## src/rtl/store_queue_ctrl.sv

```systemverilog
// store_queue_ctrl
//   Store-path controller between the execute stage and the data-memory
//   write port. Incoming stores are aligned at acceptance (lane-replicated
//   data plus byte strobes), legal ones are queued in a DEPTH-entry FIFO and
//   then issued to memory one at a time through a registered req/ack port.
//   Misaligned or illegal-size stores are consumed, flagged with a one-cycle
//   error pulse and never reach memory.
//
// Ports
//   clk, rst_n          clock (rising edge), asynchronous active-low reset
//   st_valid/st_ready   store request handshake (st_ready = FIFO not full)
//   st_addr/st_data     byte address and unaligned rs2 value
//   st_size             funct3[1:0]: 00 byte, 01 half, 10 word, 11 illegal
//   mem_req/mem_ack     memory write handshake
//   mem_addr            word-aligned write address
//   mem_wdata/mem_wstrb lane-replicated write data and byte enables
//   misalign_err        one-cycle pulse after a rejected store is consumed
//   err_addr            full address of the most recent rejected store
//   empty               nothing queued and no write outstanding (fence)
module store_queue_ctrl #(
    parameter int DEPTH = 2,
    parameter int AW    = 32
) (
    input  logic          clk,
    input  logic          rst_n,
    input  logic          st_valid,
    output logic          st_ready,
    input  logic [AW-1:0] st_addr,
    input  logic [31:0]   st_data,
    input  logic [1:0]    st_size,
    output logic          mem_req,
    input  logic          mem_ack,
    output logic [AW-1:0] mem_addr,
    output logic [31:0]   mem_wdata,
    output logic [3:0]    mem_wstrb,
    output logic          misalign_err,
    output logic [AW-1:0] err_addr,
    output logic          empty
);

    localparam int PW = (DEPTH > 1) ? $clog2(DEPTH) : 1;
    localparam int CW = $clog2(DEPTH + 1);

    typedef enum logic {
        IDLE = 1'b0,
        BUSY = 1'b1
    } state_t;

    typedef struct packed {
        logic        err;
        logic [3:0]  wstrb;
        logic [31:0] wdata;
    } align_t;

    // Lane alignment and legality for one store.
    function automatic align_t align_store(input logic [1:0]  size,
                                           input logic [1:0]  lo,
                                           input logic [31:0] data);
        align_t r;
        r.err   = 1'b0;
        r.wstrb = 4'b0000;
        r.wdata = data;
        case (size)
            2'b00: begin
                r.wdata = {4{data[7:0]}};
                r.wstrb = 4'b0001 << lo;
            end
            2'b01: begin
                r.wdata = {2{data[15:0]}};
                r.wstrb = lo[1] ? 4'b1100 : 4'b0011;
                r.err   = lo[0];
            end
            2'b10: begin
                r.wstrb = 4'b1111;
                r.err   = (lo != 2'b00);
            end
            default: begin
                r.err = 1'b1;
            end
        endcase
        return r;
    endfunction

    // FIFO storage: data only, never reset.
    logic [AW-1:0] fifo_addr_q  [DEPTH];
    logic [31:0]   fifo_wdata_q [DEPTH];
    logic [3:0]    fifo_wstrb_q [DEPTH];

    state_t        state_q, state_d;
    logic          mem_req_q, mem_req_d;
    logic [AW-1:0] mem_addr_q, mem_addr_d;
    logic [31:0]   mem_wdata_q, mem_wdata_d;
    logic [3:0]    mem_wstrb_q, mem_wstrb_d;
    logic          misalign_err_q, misalign_err_d;
    logic [AW-1:0] err_addr_q, err_addr_d;
    logic [PW-1:0] wr_ptr_q, wr_ptr_d;
    logic [PW-1:0] rd_ptr_q, rd_ptr_d;
    logic [CW-1:0] count_q, count_d;

    logic          fifo_full;
    logic          fifo_empty;
    logic          accept;
    logic          push;
    logic          pop;
    logic          reject;
    align_t        al;
    logic [AW-1:0] st_addr_word;

    assign fifo_full    = (count_q == CW'(DEPTH));
    assign fifo_empty   = (count_q == '0);
    assign st_ready     = !fifo_full;
    assign accept       = st_valid && st_ready;
    assign al           = align_store(st_size, st_addr[1:0], st_data);
    assign push         = accept && !al.err;
    assign reject       = accept && al.err;
    assign st_addr_word = {st_addr[AW-1:2], 2'b00};

    // Issue FSM: pops the FIFO head into the output registers.
    always_comb begin
        state_d     = state_q;
        mem_req_d   = mem_req_q;
        mem_addr_d  = mem_addr_q;
        mem_wdata_d = mem_wdata_q;
        mem_wstrb_d = mem_wstrb_q;
        pop         = 1'b0;
        case (state_q)
            IDLE: begin
                if (!fifo_empty) begin
                    pop         = 1'b1;
                    mem_req_d   = 1'b1;
                    mem_addr_d  = fifo_addr_q[rd_ptr_q];
                    mem_wdata_d = fifo_wdata_q[rd_ptr_q];
                    mem_wstrb_d = fifo_wstrb_q[rd_ptr_q];
                    state_d     = BUSY;
                end
            end
            BUSY: begin
                if (mem_ack) begin
                    if (!fifo_empty) begin
                        pop         = 1'b1;
                        mem_addr_d  = fifo_addr_q[rd_ptr_q];
                        mem_wdata_d = fifo_wdata_q[rd_ptr_q];
                        mem_wstrb_d = fifo_wstrb_q[rd_ptr_q];
                    end else begin
                        mem_req_d   = 1'b0;
                        mem_wstrb_d = 4'b0000;
                        state_d     = IDLE;
                    end
                end
            end
            default: begin
                state_d = IDLE;
            end
        endcase
    end

    // Queue bookkeeping and error capture.
    always_comb begin
        wr_ptr_d       = push ? wr_ptr_q + PW'(1) : wr_ptr_q;
        rd_ptr_d       = pop ? rd_ptr_q + PW'(1) : rd_ptr_q;
        count_d        = count_q;
        if (push && !pop) begin
            count_d = count_q + CW'(1);
        end else if (!push && pop) begin
            count_d = count_q - CW'(1);
        end
        misalign_err_d = reject;
        err_addr_d     = reject ? st_addr : err_addr_q;
    end

    always_ff @(posedge clk or negedge rst_n) begin
        if (!rst_n) begin
            state_q        <= IDLE;
            mem_req_q      <= 1'b0;
            mem_addr_q     <= '0;
            mem_wdata_q    <= '0;
            mem_wstrb_q    <= '0;
            misalign_err_q <= 1'b0;
            err_addr_q     <= '0;
            wr_ptr_q       <= '0;
            rd_ptr_q       <= '0;
            count_q        <= '0;
        end else begin
            state_q        <= state_d;
            mem_req_q      <= mem_req_d;
            mem_addr_q     <= mem_addr_d;
            mem_wdata_q    <= mem_wdata_d;
            mem_wstrb_q    <= mem_wstrb_d;
            misalign_err_q <= misalign_err_d;
            err_addr_q     <= err_addr_d;
            wr_ptr_q       <= wr_ptr_d;
            rd_ptr_q       <= rd_ptr_d;
            count_q        <= count_d;
        end
    end

    always_ff @(posedge clk) begin
        if (push) begin
            fifo_addr_q[wr_ptr_q]  <= st_addr_word;
            fifo_wdata_q[wr_ptr_q] <= al.wdata;
            fifo_wstrb_q[wr_ptr_q] <= al.wstrb;
        end
    end

    assign mem_req      = mem_req_q;
    assign mem_addr     = mem_addr_q;
    assign mem_wdata    = mem_wdata_q;
    assign mem_wstrb    = mem_wstrb_q;
    assign misalign_err = misalign_err_q;
    assign err_addr     = err_addr_q;
    assign empty        = fifo_empty && (state_q == IDLE);

endmodule

```

## config.mk

```make
export PLATFORM = asap7
export DESIGN_NAME = store_queue_ctrl
export DESIGN_NICKNAME = d
export VERILOG_FILES = /design/src/rtl/store_queue_ctrl.sv
export SDC_FILE = /design/constraint.sdc
export NUM_CORES = 1
export LEC_CHECK = 0
export ABC_AREA = 1
export BUFFER_PORTS_ARGS = -buffer_cell BUFx2_ASAP7_75t_R
export CAP_MARGIN = 20
export CORE_UTILIZATION = 35
export CORNER = BC
export CTS_CLUSTER_SIZE = 40
export DETAILED_ROUTE_END_ITERATION = 6
export MAX_ROUTING_LAYER = M5
export PLACE_DENSITY = 0.59
export SYNTH_ARGS = -nofsm -noshare
export SYNTH_HDL_FRONTEND = slang
export SYNTH_SLANG_ARGS = --single-unit
```

## constraint.sdc

```tcl
# times in ps, capacitances in fF
create_clock -name clk -period 258 [get_ports clk]
set_clock_uncertainty 15 [all_clocks]
set_input_delay 51.6 -clock clk [delete_from_list [all_inputs] [get_ports clk]]
set_output_delay 51.6 -clock clk [all_outputs]
set_load 1 [all_outputs]
```

* Word-level counts from Yosys, hierarchy flattened
Memories as Yosys holds them, arrays and structs flattened.
Cells that the tools add are included.
** Storage, ports and cells
- Flip-flop bits (word level) :: 107
- RAM bits :: 132
- Bits of input ports :: 70
- Output and inout port bits :: 104
- Word-level logic and storage cells :: 68
- Memories kept :: 3
** Memory list
- fifo_wdata_q :: depth 2, width 32, read ports 1, clocked after memory_dff 0, wr ports 1, line 86 : logic [31:0] fifo_wdata_q [DEPTH];
- fifo_addr_q :: depth 2, width 30, read ports 1, clocked after memory_dff 0, wr ports 1, line 85 : logic [AW-1:0] fifo_addr_q [DEPTH];
- fifo_wstrb_q :: depth 2, width 4, read ports 1, clocked after memory_dff 0, wr ports 1, line 87 : logic [3:0] fifo_wstrb_q [DEPTH];
** Operators by class
- Add/sub/neg operators :: 4
- Equal/unequal tests :: 6
- Shift-type cells :: 1
- Muxes and demuxes :: 27
- Bitwise logic cells :: 1
- Reduce and logical (&&, ||, !) cells :: 16
** Operators by type and width (number)
- 32-bit case mux with 2 select lines :: 3
- 32-bit 2-to-1 mux :: 4
- 4-bit 2-to-1 mux :: 4
- 4-bit case mux with 3 select lines :: 1
- 1-bit 2-to-1 mux :: 8
- 4-bit case mux with 2 select lines :: 1
- 1-bit logical AND :: 6
- 1-bit case mux with 2 select lines :: 3
- 2-bit == test, second input constant :: 2
- 1-bit zero test :: 4
- 2-bit zero test :: 2
- 2-bit 2-to-1 mux :: 2
- 2-bit != test, second input constant :: 2
- 2-bit nonzero test :: 2
- 1-bit by 2-bit left shift with 4-bit output, first input constant :: 1
- 1-bit case mux with 3 select lines :: 1
- 3-bit AND reduction :: 1
- 1-bit adder, second input constant :: 2
- 2-bit by 1-bit adder with 2-bit output, second input constant :: 1
- 2-bit by 1-bit == test with 1-bit output, second input constant :: 1
- 2-bit by 1-bit != test with 1-bit output, second input constant :: 1
- 2-bit AND reduction :: 1
- 2-bit by 1-bit subtractor with 2-bit output, second input constant :: 1
- 1-bit inverter :: 1

* Longest topological paths before layout
Gate-level depths: netlist (run 1).
- Depth after elaboration :: 8
- Mapped depth :: 9
- Gate-level depth less buffers :: 8

* Worst setup path after synthesis (run 1)
No wires, ideal clock.
- Path kind :: input to register
- Start :: input port st_size[1]
- End :: memory fifo_addr_q[1][10] (netlist name)
- Arrival time :: 199.1 ps
- Data required time :: 228.1 ps
- Setup slack :: 29.0 ps
- Stages :: 9
- Path buffers :: 3
- Cells stage by stage :: BUFx3 OAI21x1 NAND2x2 NOR2x2 NAND2x2 BUFx4f BUFx6f NOR2x1 AOI21x1
** On the way
- Cells in the longest elaborated chain, start to end :: 6
- Elaborated cells between the ends (all ways) :: 8
- Those cells by class :: eq/ne: 2; mux: 3; reduce/logical: 3
** Ends and longest elaborated chain
- start: declaration :: line 30 : input logic [1:0] st_size,
- 2-bit == test, or another cell as far along :: line 63 : case (size)
- 1-bit case mux with 3 select lines (*) :: line 63
- 1-bit zero test (*) :: line 114 : assign push = accept && !al.err;
- 1-bit logical AND (*) :: line 114
- 1-bit 2-to-1 mux (*) :: line 198 : if (push) begin
- 1-bit 2-to-1 mux (implied by the code) (*) :: line 199 : fifo_addr_q[wr_ptr_q] <= st_addr_word;
- end: declaration :: line 85
Every way passes the cells marked *; elsewhere a longest branch is shown, timed or not.

* Worst setup path after layout (run 1)
- Start :: register count_q[1]
- End :: memory fifo_addr_q[1][12] (netlist name)
** On the way
- Cells in the longest elaborated chain, start to end :: 6
** Ends and longest elaborated chain
- start: declaration :: line 98 : logic [CW-1:0] count_q, count_d;
- start signal: assignment :: line 193 : count_q <= count_d;
- 2-bit == test :: line 109 : assign fifo_full = (count_q == CW'(DEPTH));
- 1-bit zero test :: line 111 : assign st_ready = !fifo_full;
- 1-bit logical AND :: line 112 : assign accept = st_valid && st_ready;
- 1-bit logical AND :: line 114
- 1-bit 2-to-1 mux :: line 198
- 1-bit 2-to-1 mux (implied by the code) :: line 199
Every way passes these cells.

==> summary.txt, run 1 <==
Initial Util: 35.6%
port buffer count: 171
clock group share of total power: 19.2%
clk buf depth: 3
Synth Warn #: 1
slew margin rel.: 60.1%
Hold Crit Class: input port to flip-flop
flops & latches, synth: 237
hold path depth: 5
Avg Inst Size Synth: 0.146 um2
most area-consuming cells after synthesis: DFFASRHQNx1 (26%), DFFHQNx1 (25%), AOI211x1 (7.0%)
count leader, synth: DFFHQNx1
combinational group share of total power: 38.9%
Hold Fails Final Rpt: 0
Finished Layout Cells: 1677
FILL cells: 2162
post-synthesis to final-layout area growth: 26.5%
share of layout cells above drive strength 1: 34.6%
worst flop-to-flop path endpoint: fifo_addr_q[1][12]
1st-iter DRT viols: 181
Worst Hold End: fifo_addr_q[1][2]
Pint: 4810 uW
Reg clk slew, reported paths: 13 ps
leading area contributor after synthesis: DFFASRHQNx1
most used cell, CP: NAND2x2
drt via density: 6.44
worst slew pin tran: 128 ps
Worst EP required: 304 ps
Die Area: 532 um2
Max stage delay on crit path: 52 ps
share of the synthesized area in the top cell type: 25.6%
via total after detailed routing: 10.8k
Detailed Routing Iterations Pass 1: 4
Layout Utilization: 45.0%
drt drc: 0
Seq/Total Area, Yosys: 50.4%
Reg area: 78.3 um2
CTS Root Cell: BUFx4
clock period minus worst slack: 254 ps
number of global-route vias before repair: 10.1k
FMAX: 3.93 GHz
min-delay src: st_addr[4]
largest net degree at the start of global routing: 67
later-pin clock latency in the skew report: 75 ps
kind of critical path: flip-flop to flip-flop
GPL Wtd Cong: 0.583
Worst R2R Path Depth: 9
Max VDD drop: 8.92 mV
Core Region: 437 um2
Worst path slowest cell: DFFASRHQNx1
most instantiated cells after synthesis: DFFHQNx1 (132), AO21x1 (121), INVx1 (121)
Setup TNS: 0 ps
max-cap viol count: 0
Primary FF master, synth: DFFHQNx1
status: completed
ant diodes: 0
WP data arrival: 300 ps
Synth async-reset ratio: 44.3%
die height: 23.1 um
FF-to-FF setup slack: 4 ps
Antenna Nets Post-Route: 0
reg-to-reg startpoint: count_q[1]
post-synthesis cell area: 155 um2
dpl hpwl: 2390 um
crit-path max FO: 46
Die W: 23.1 um
area of the multi-input gates: 66.1 um2
total wire length: 3440 um
GRT Util Overall: 10.2%
P_sw: 2380 uW
power per cell area: 36500 nW/um2
Avg WL per Cell: 2.05 um
Cell Chain, Critical Path: INVx2 > NAND2x1 > NAND2x2 > NOR2x2 > NAND2x2 > BUFx24 > NOR2x1 > BUFx2 > AOI21x1
Nets: 1570
share of power burned in registers: 41.9%
row count: 77
CTS tree: done
Ports: 174
Post-Syn Instances: 1064
GRT overflow: 0
first-pass GRT wire length: 5360 um
max-slew violations: 0
crit start category: flip-flop
CTS H-tree depth: 1
crit end category: flip-flop
Final period util: 98.6%
P_leak: 0.0996 uW
clock buffers created by TritonCTS: 29
dpl cells: 1456
setup violators final: 0
RSZ-0062 raised after global routing: false
Sw Ratio: 33.1%
clock net sink count: 237
Synth cell types: 28
==> state kept, by name (all words and copies together), names as in the netlist <==
name and count:
fifo_wdata_q 64, fifo_addr_q 60, err_addr 32, mem_wdata 32, mem_addr 30, fifo_wstrb_q 8
mem_wstrb 4, count_q 2, mem_req 1, misalign_err 1, rd_ptr_q 1, state_q 1
wr_ptr_q 1
==> placed cells by master (no fill, tap or decap) <==
master       instances
AND2x2              75
AND3x1              30
AO21x1             121
AO22x1               4
AOI211x1            62
AOI21x1             65
BUFx12              10
BUFx2              337
BUFx24               1
BUFx3               29
BUFx4                4
BUFx4f               3
BUFx6f              13
BUFx8               29
DFFASRHQNx1        105
DFFHQNx1           132
INVx1              120
INVx2                2
INVx3                2
NAND2x1             96
NAND2x2              3
NAND3x1              2
NOR2x1              66
NOR2x2               4
NOR3x1               2
OA21x2              10
OA22x2               1
OAI21x1             84
OR2x2                1
TIEHIx1            105
TIELOx1              2
XNOR2x2              1
XOR2x2               2
==> final cells by class <==
type                    instances  area share [%]
clock inverters                 1          0.0371
multi-input cells             629            33.6
clock buffers                  53            4.41
repair buffers                373            14.7
tie cells                     107            2.38
flip-flops and latches        237            39.8
well taps                     154            2.28
inverters                     123            2.77
==> cells by family (layout without fill, tap and decap cells) <==
group | after synthesis | after routing | share of synthesized area, %
AO/OA/AOI/OAI | 347 | 347 | 26.1
XOR/XNOR | 3 | 3 | 0.310
other | 2 | 107 | 0.0563
buffers and inverters | 196 | 550 | 7.13
flip-flops | 237 | 237 | 50.4
AND/OR/NAND/NOR | 279 | 279 | 16.1
==> power by group through the flow <==
stage                     clock [uW]  combinational, uW  sequential [uW]
after detailed placement           0               2730             3070
final                           1380               2790             3010
after floorplan                    0               2100             3020
after global routing            1440               2960             3050
after global placement             0               2710             3060
after CTS                       1400               2810             3020
==> worst max-delay path by stage <==
stage,depth (start not counted),from,slack [ps],end
2_1_floorplan,9,st_size[1],29,fifo_addr_q[1][10]
3_3_place_gp,7,st_size[0],9,err_addr[1]
3_5_place_dp,7,st_size[0],8,err_addr[1]
4_1_cts,3,count_q[1],3,st_ready
5_1_grt,10,count_q[1],0.8,fifo_addr_q[1][5]
6_report,9,count_q[1],4,fifo_addr_q[1][12]
==> routing by layer <==
metal | track usage (%) | up-vias | part of all wire [%] | wire [um]
M1 | - | 4228 | - | -
M2 | 18.9 | 5961 | 42 | 1460
M3 | 15.5 | 501 | 47 | 1610
M4 | 1.94 | 112 | 7.7 | 264
M5 | 1.80 | 0 | 3.3 | 112
M6 | - | 0 | 0 | 0
M7 | - | - | 0 | 0
==> per-stage QoR <==
stage | power (uW) | cell area [um2] | hold slack, ps | setup slack [ps]
global route | 7460 | 197 | 0.0855 | 0.849
finish | 7190 | 197 | 3.56 | 3.70
detailed placement | 5800 | 176 | 19.2 | 8.02
global placement | 5770 | 176 | 18.9 | 8.85
CTS | 7220 | 196 | 0.195 | 2.65
floorplan | 5120 | 160 | 18.1 | 29.0
==> timing repair <==
item,CTS,global route
hold buffers,155,4
endpoints found under the setup margin,1,17
setup buffers,1,7
pin swaps,0,2
resized for setup,0,1
gates cloned,0,0
hold endpoints to repair,164,4
==> worst max-delay path, delay by kind of cell (launching register included) <==
kind | cells | cell delay (ps)
compound gates | 1 | 8
buf+inv | 3 | 55
flops | 1 | 52
simple gates | 5 | 75
Note: power is estimated with default switching activity, not from simulation.
==> run 2: changes to the inputs <==
--- a/config.mk
+++ b/config.mk
@@ -8,6 +8,7 @@
 export ABC_AREA = 1
 export BUFFER_PORTS_ARGS = -buffer_cell BUFx2_ASAP7_75t_R
 export CAP_MARGIN = 20
+export CORE_MARGIN = 2.5
 export CORE_UTILIZATION = 35
 export CORNER = BC
 export CTS_CLUSTER_SIZE = 40
==> constraint.sdc (replaced) <==
# times in ps, capacitances in fF
create_clock -name clk -period 258 [get_ports clk]
set_clock_uncertainty 15 [all_clocks]
set_input_delay 0 -clock clk [delete_from_list [all_inputs] [get_ports clk]]
set_output_delay 0 -clock clk [all_outputs]
set_load 1 [all_outputs]
==> summary.txt, run 2 (synthesis results as in run 1) <==
Initial Util: 35.6%
Global Route M3 Usage: 14.2%
1st-iter DRT viols: 190
RSZ-0062 raised after global routing: true
pre-CTS setup slack: 23.9 ps
clock buffers created by TritonCTS: 29
crit end category: flip-flop
clk buf depth: 3
crit start category: flip-flop
clock net sink count: 237
max FFs per register: 64
row count: 77
GPL Wtd Cong: 0.591
Top Registers: fifo_wdata_q x64, fifo_addr_q x60
CTS H-tree depth: 1
WP data arrival: 308 ps
Setup TNS: 0 ps
GR Layer Usage M4: 2.85%
Worst EP required: 312 ps
worst flop-to-flop path endpoint: fifo_addr_q[1][28]
Final period util: 98.6%
worst setup path end: fifo_addr_q[1][28]
Hold Fails Final Rpt: 0
Core Region: 437 um2
Nets: 1966
GRT Util Overall: 8.89%
drt via density: 6.13
worst slew pin tran: 171 ps
Worst R2R Path Depth: 10
CTS tree: done
largest net degree at the start of global routing: 62
status: completed
Detailed Routing Iterations Pass 1: 4
first-pass GRT wire length: 5990 um
most frequent cells in the layout: BUFx2 (745), DFFHQNx1 (132), INVx1 (121), AO21x1 (121)
slew margin rel.: 46.7%
reg-to-reg startpoint: count_q[0]
max-slew violations: 0
Total Power: 7330 uW
post-synthesis to final-layout area growth: 44.1%
crit path launch: count_q[0]
crit-path max FO: 20
later-pin clock latency in the skew report: 77 ps
GRT busiest layer: M2
P_leak: 0.117 uW
grt M2 use: 14.4%
setup violators final: 0
commonest non-fill, non-tap cell in the layout: BUFx2
number of global-route vias before repair: 10.9k
share of layout cells above drive strength 1: 48.0%
worst setup margin: 3.51 ps
ant diodes: 0
GRT overflow: 0
via total after detailed routing: 12.7k
Die W: 26.1 um
clock period minus worst slack: 254 ps
CTS Root Cell: BUFx4
dpl hpwl: 2670 um
Reg clk slew, reported paths: 12 ps
die height: 26.1 um
Hold Crit Class: input port to flip-flop
FF-to-FF setup slack: 4 ps
Max VDD drop: 14.1 mV
total wire length: 4190 um
max-cap viol count: 0
Antenna Nets Post-Route: 0
Avg WL per Cell: 2.02 um
Ports: 174
Die Area: 680 um2
largest reg by FF count: fifo_wdata_q
power per cell area: 32800 nW/um2
kind of critical path: flip-flop to flip-flop
port buffer count: 171
drt drc: 0
FMAX: 3.93 GHz
[run 2: power by group]
group | internal [uW] | leakage (uW) | total (uW) | switching [uW]
Clock | 661 | 0.00583 | 1170 | 508
Sequential | 2600 | 0.0320 | 3030 | 429
Combinational | 1580 | 0.0791 | 3140 | 1560
[run 2: worst min path at each step]
stage | startpoint | end | cells past startpoint
4_1_cts | st_data[14] | fifo_wdata_q[1][14] | 5
3_5_place_dp | mem_ack | state_q | 2
3_3_place_gp | mem_ack | state_q | 2
6_report | st_valid | count_q[0] | 9
5_1_grt | st_data[5] | fifo_wdata_q[0][5] | 9
2_1_floorplan | rst_n | count_q[0] | 0
[run 2: what timing repair did]
action	in CTS	in global routing
endpoints found under the hold margin	326	161
setup buffers	0	4
resized for setup	0	2
setup endpoints to repair	0	20
hold buffers	306	251
[run 2: worst max-delay path: stages, from the launching register on]
cell	delay (ps)
DFFASRHQNx1	59
BUFx3	20
NAND2x1	11
NAND2x2	16
NOR2x2	13
NAND2x2	27
BUFx6f	28
NOR2x1	10
BUFx2	15
AOI21x1	8
BUFx2	14
[run 2: cell type report]
class | instances | area, um2
fillers | 2167 | 213
flip-flops and latches | 237 | 78.3
multi-input cells | 629 | 66.1
repair buffers | 769 | 57.7
clock buffers | 51 | 6.98
inverters | 123 | 5.44
tie cells | 107 | 4.68
well taps | 154 | 4.49
clock inverters | 3 | 0.190
[run 2: through the flow]
step	util, %	instance area [um2]	cells	hold slack [ps]
after floorplan	-	160	1169	-31.9
after global placement	40.2	176	1458	-2.65
after detailed placement	40.2	176	1458	-3.22
final	51.3	224	2073	3.74
after CTS	47.0	205	1818	-64.0
after global routing	51.3	224	2073	-0.750
[run 2: metal layers]
layer  up-vias  wire (um)  part of all wire, %
M1        5020          -                    -
M2        6986       1560                   37
M6           0          0                    0
M5           0        191                  4.6
M3         570       2080                   49
M7           -          0                    0
M4         138        366                  8.7
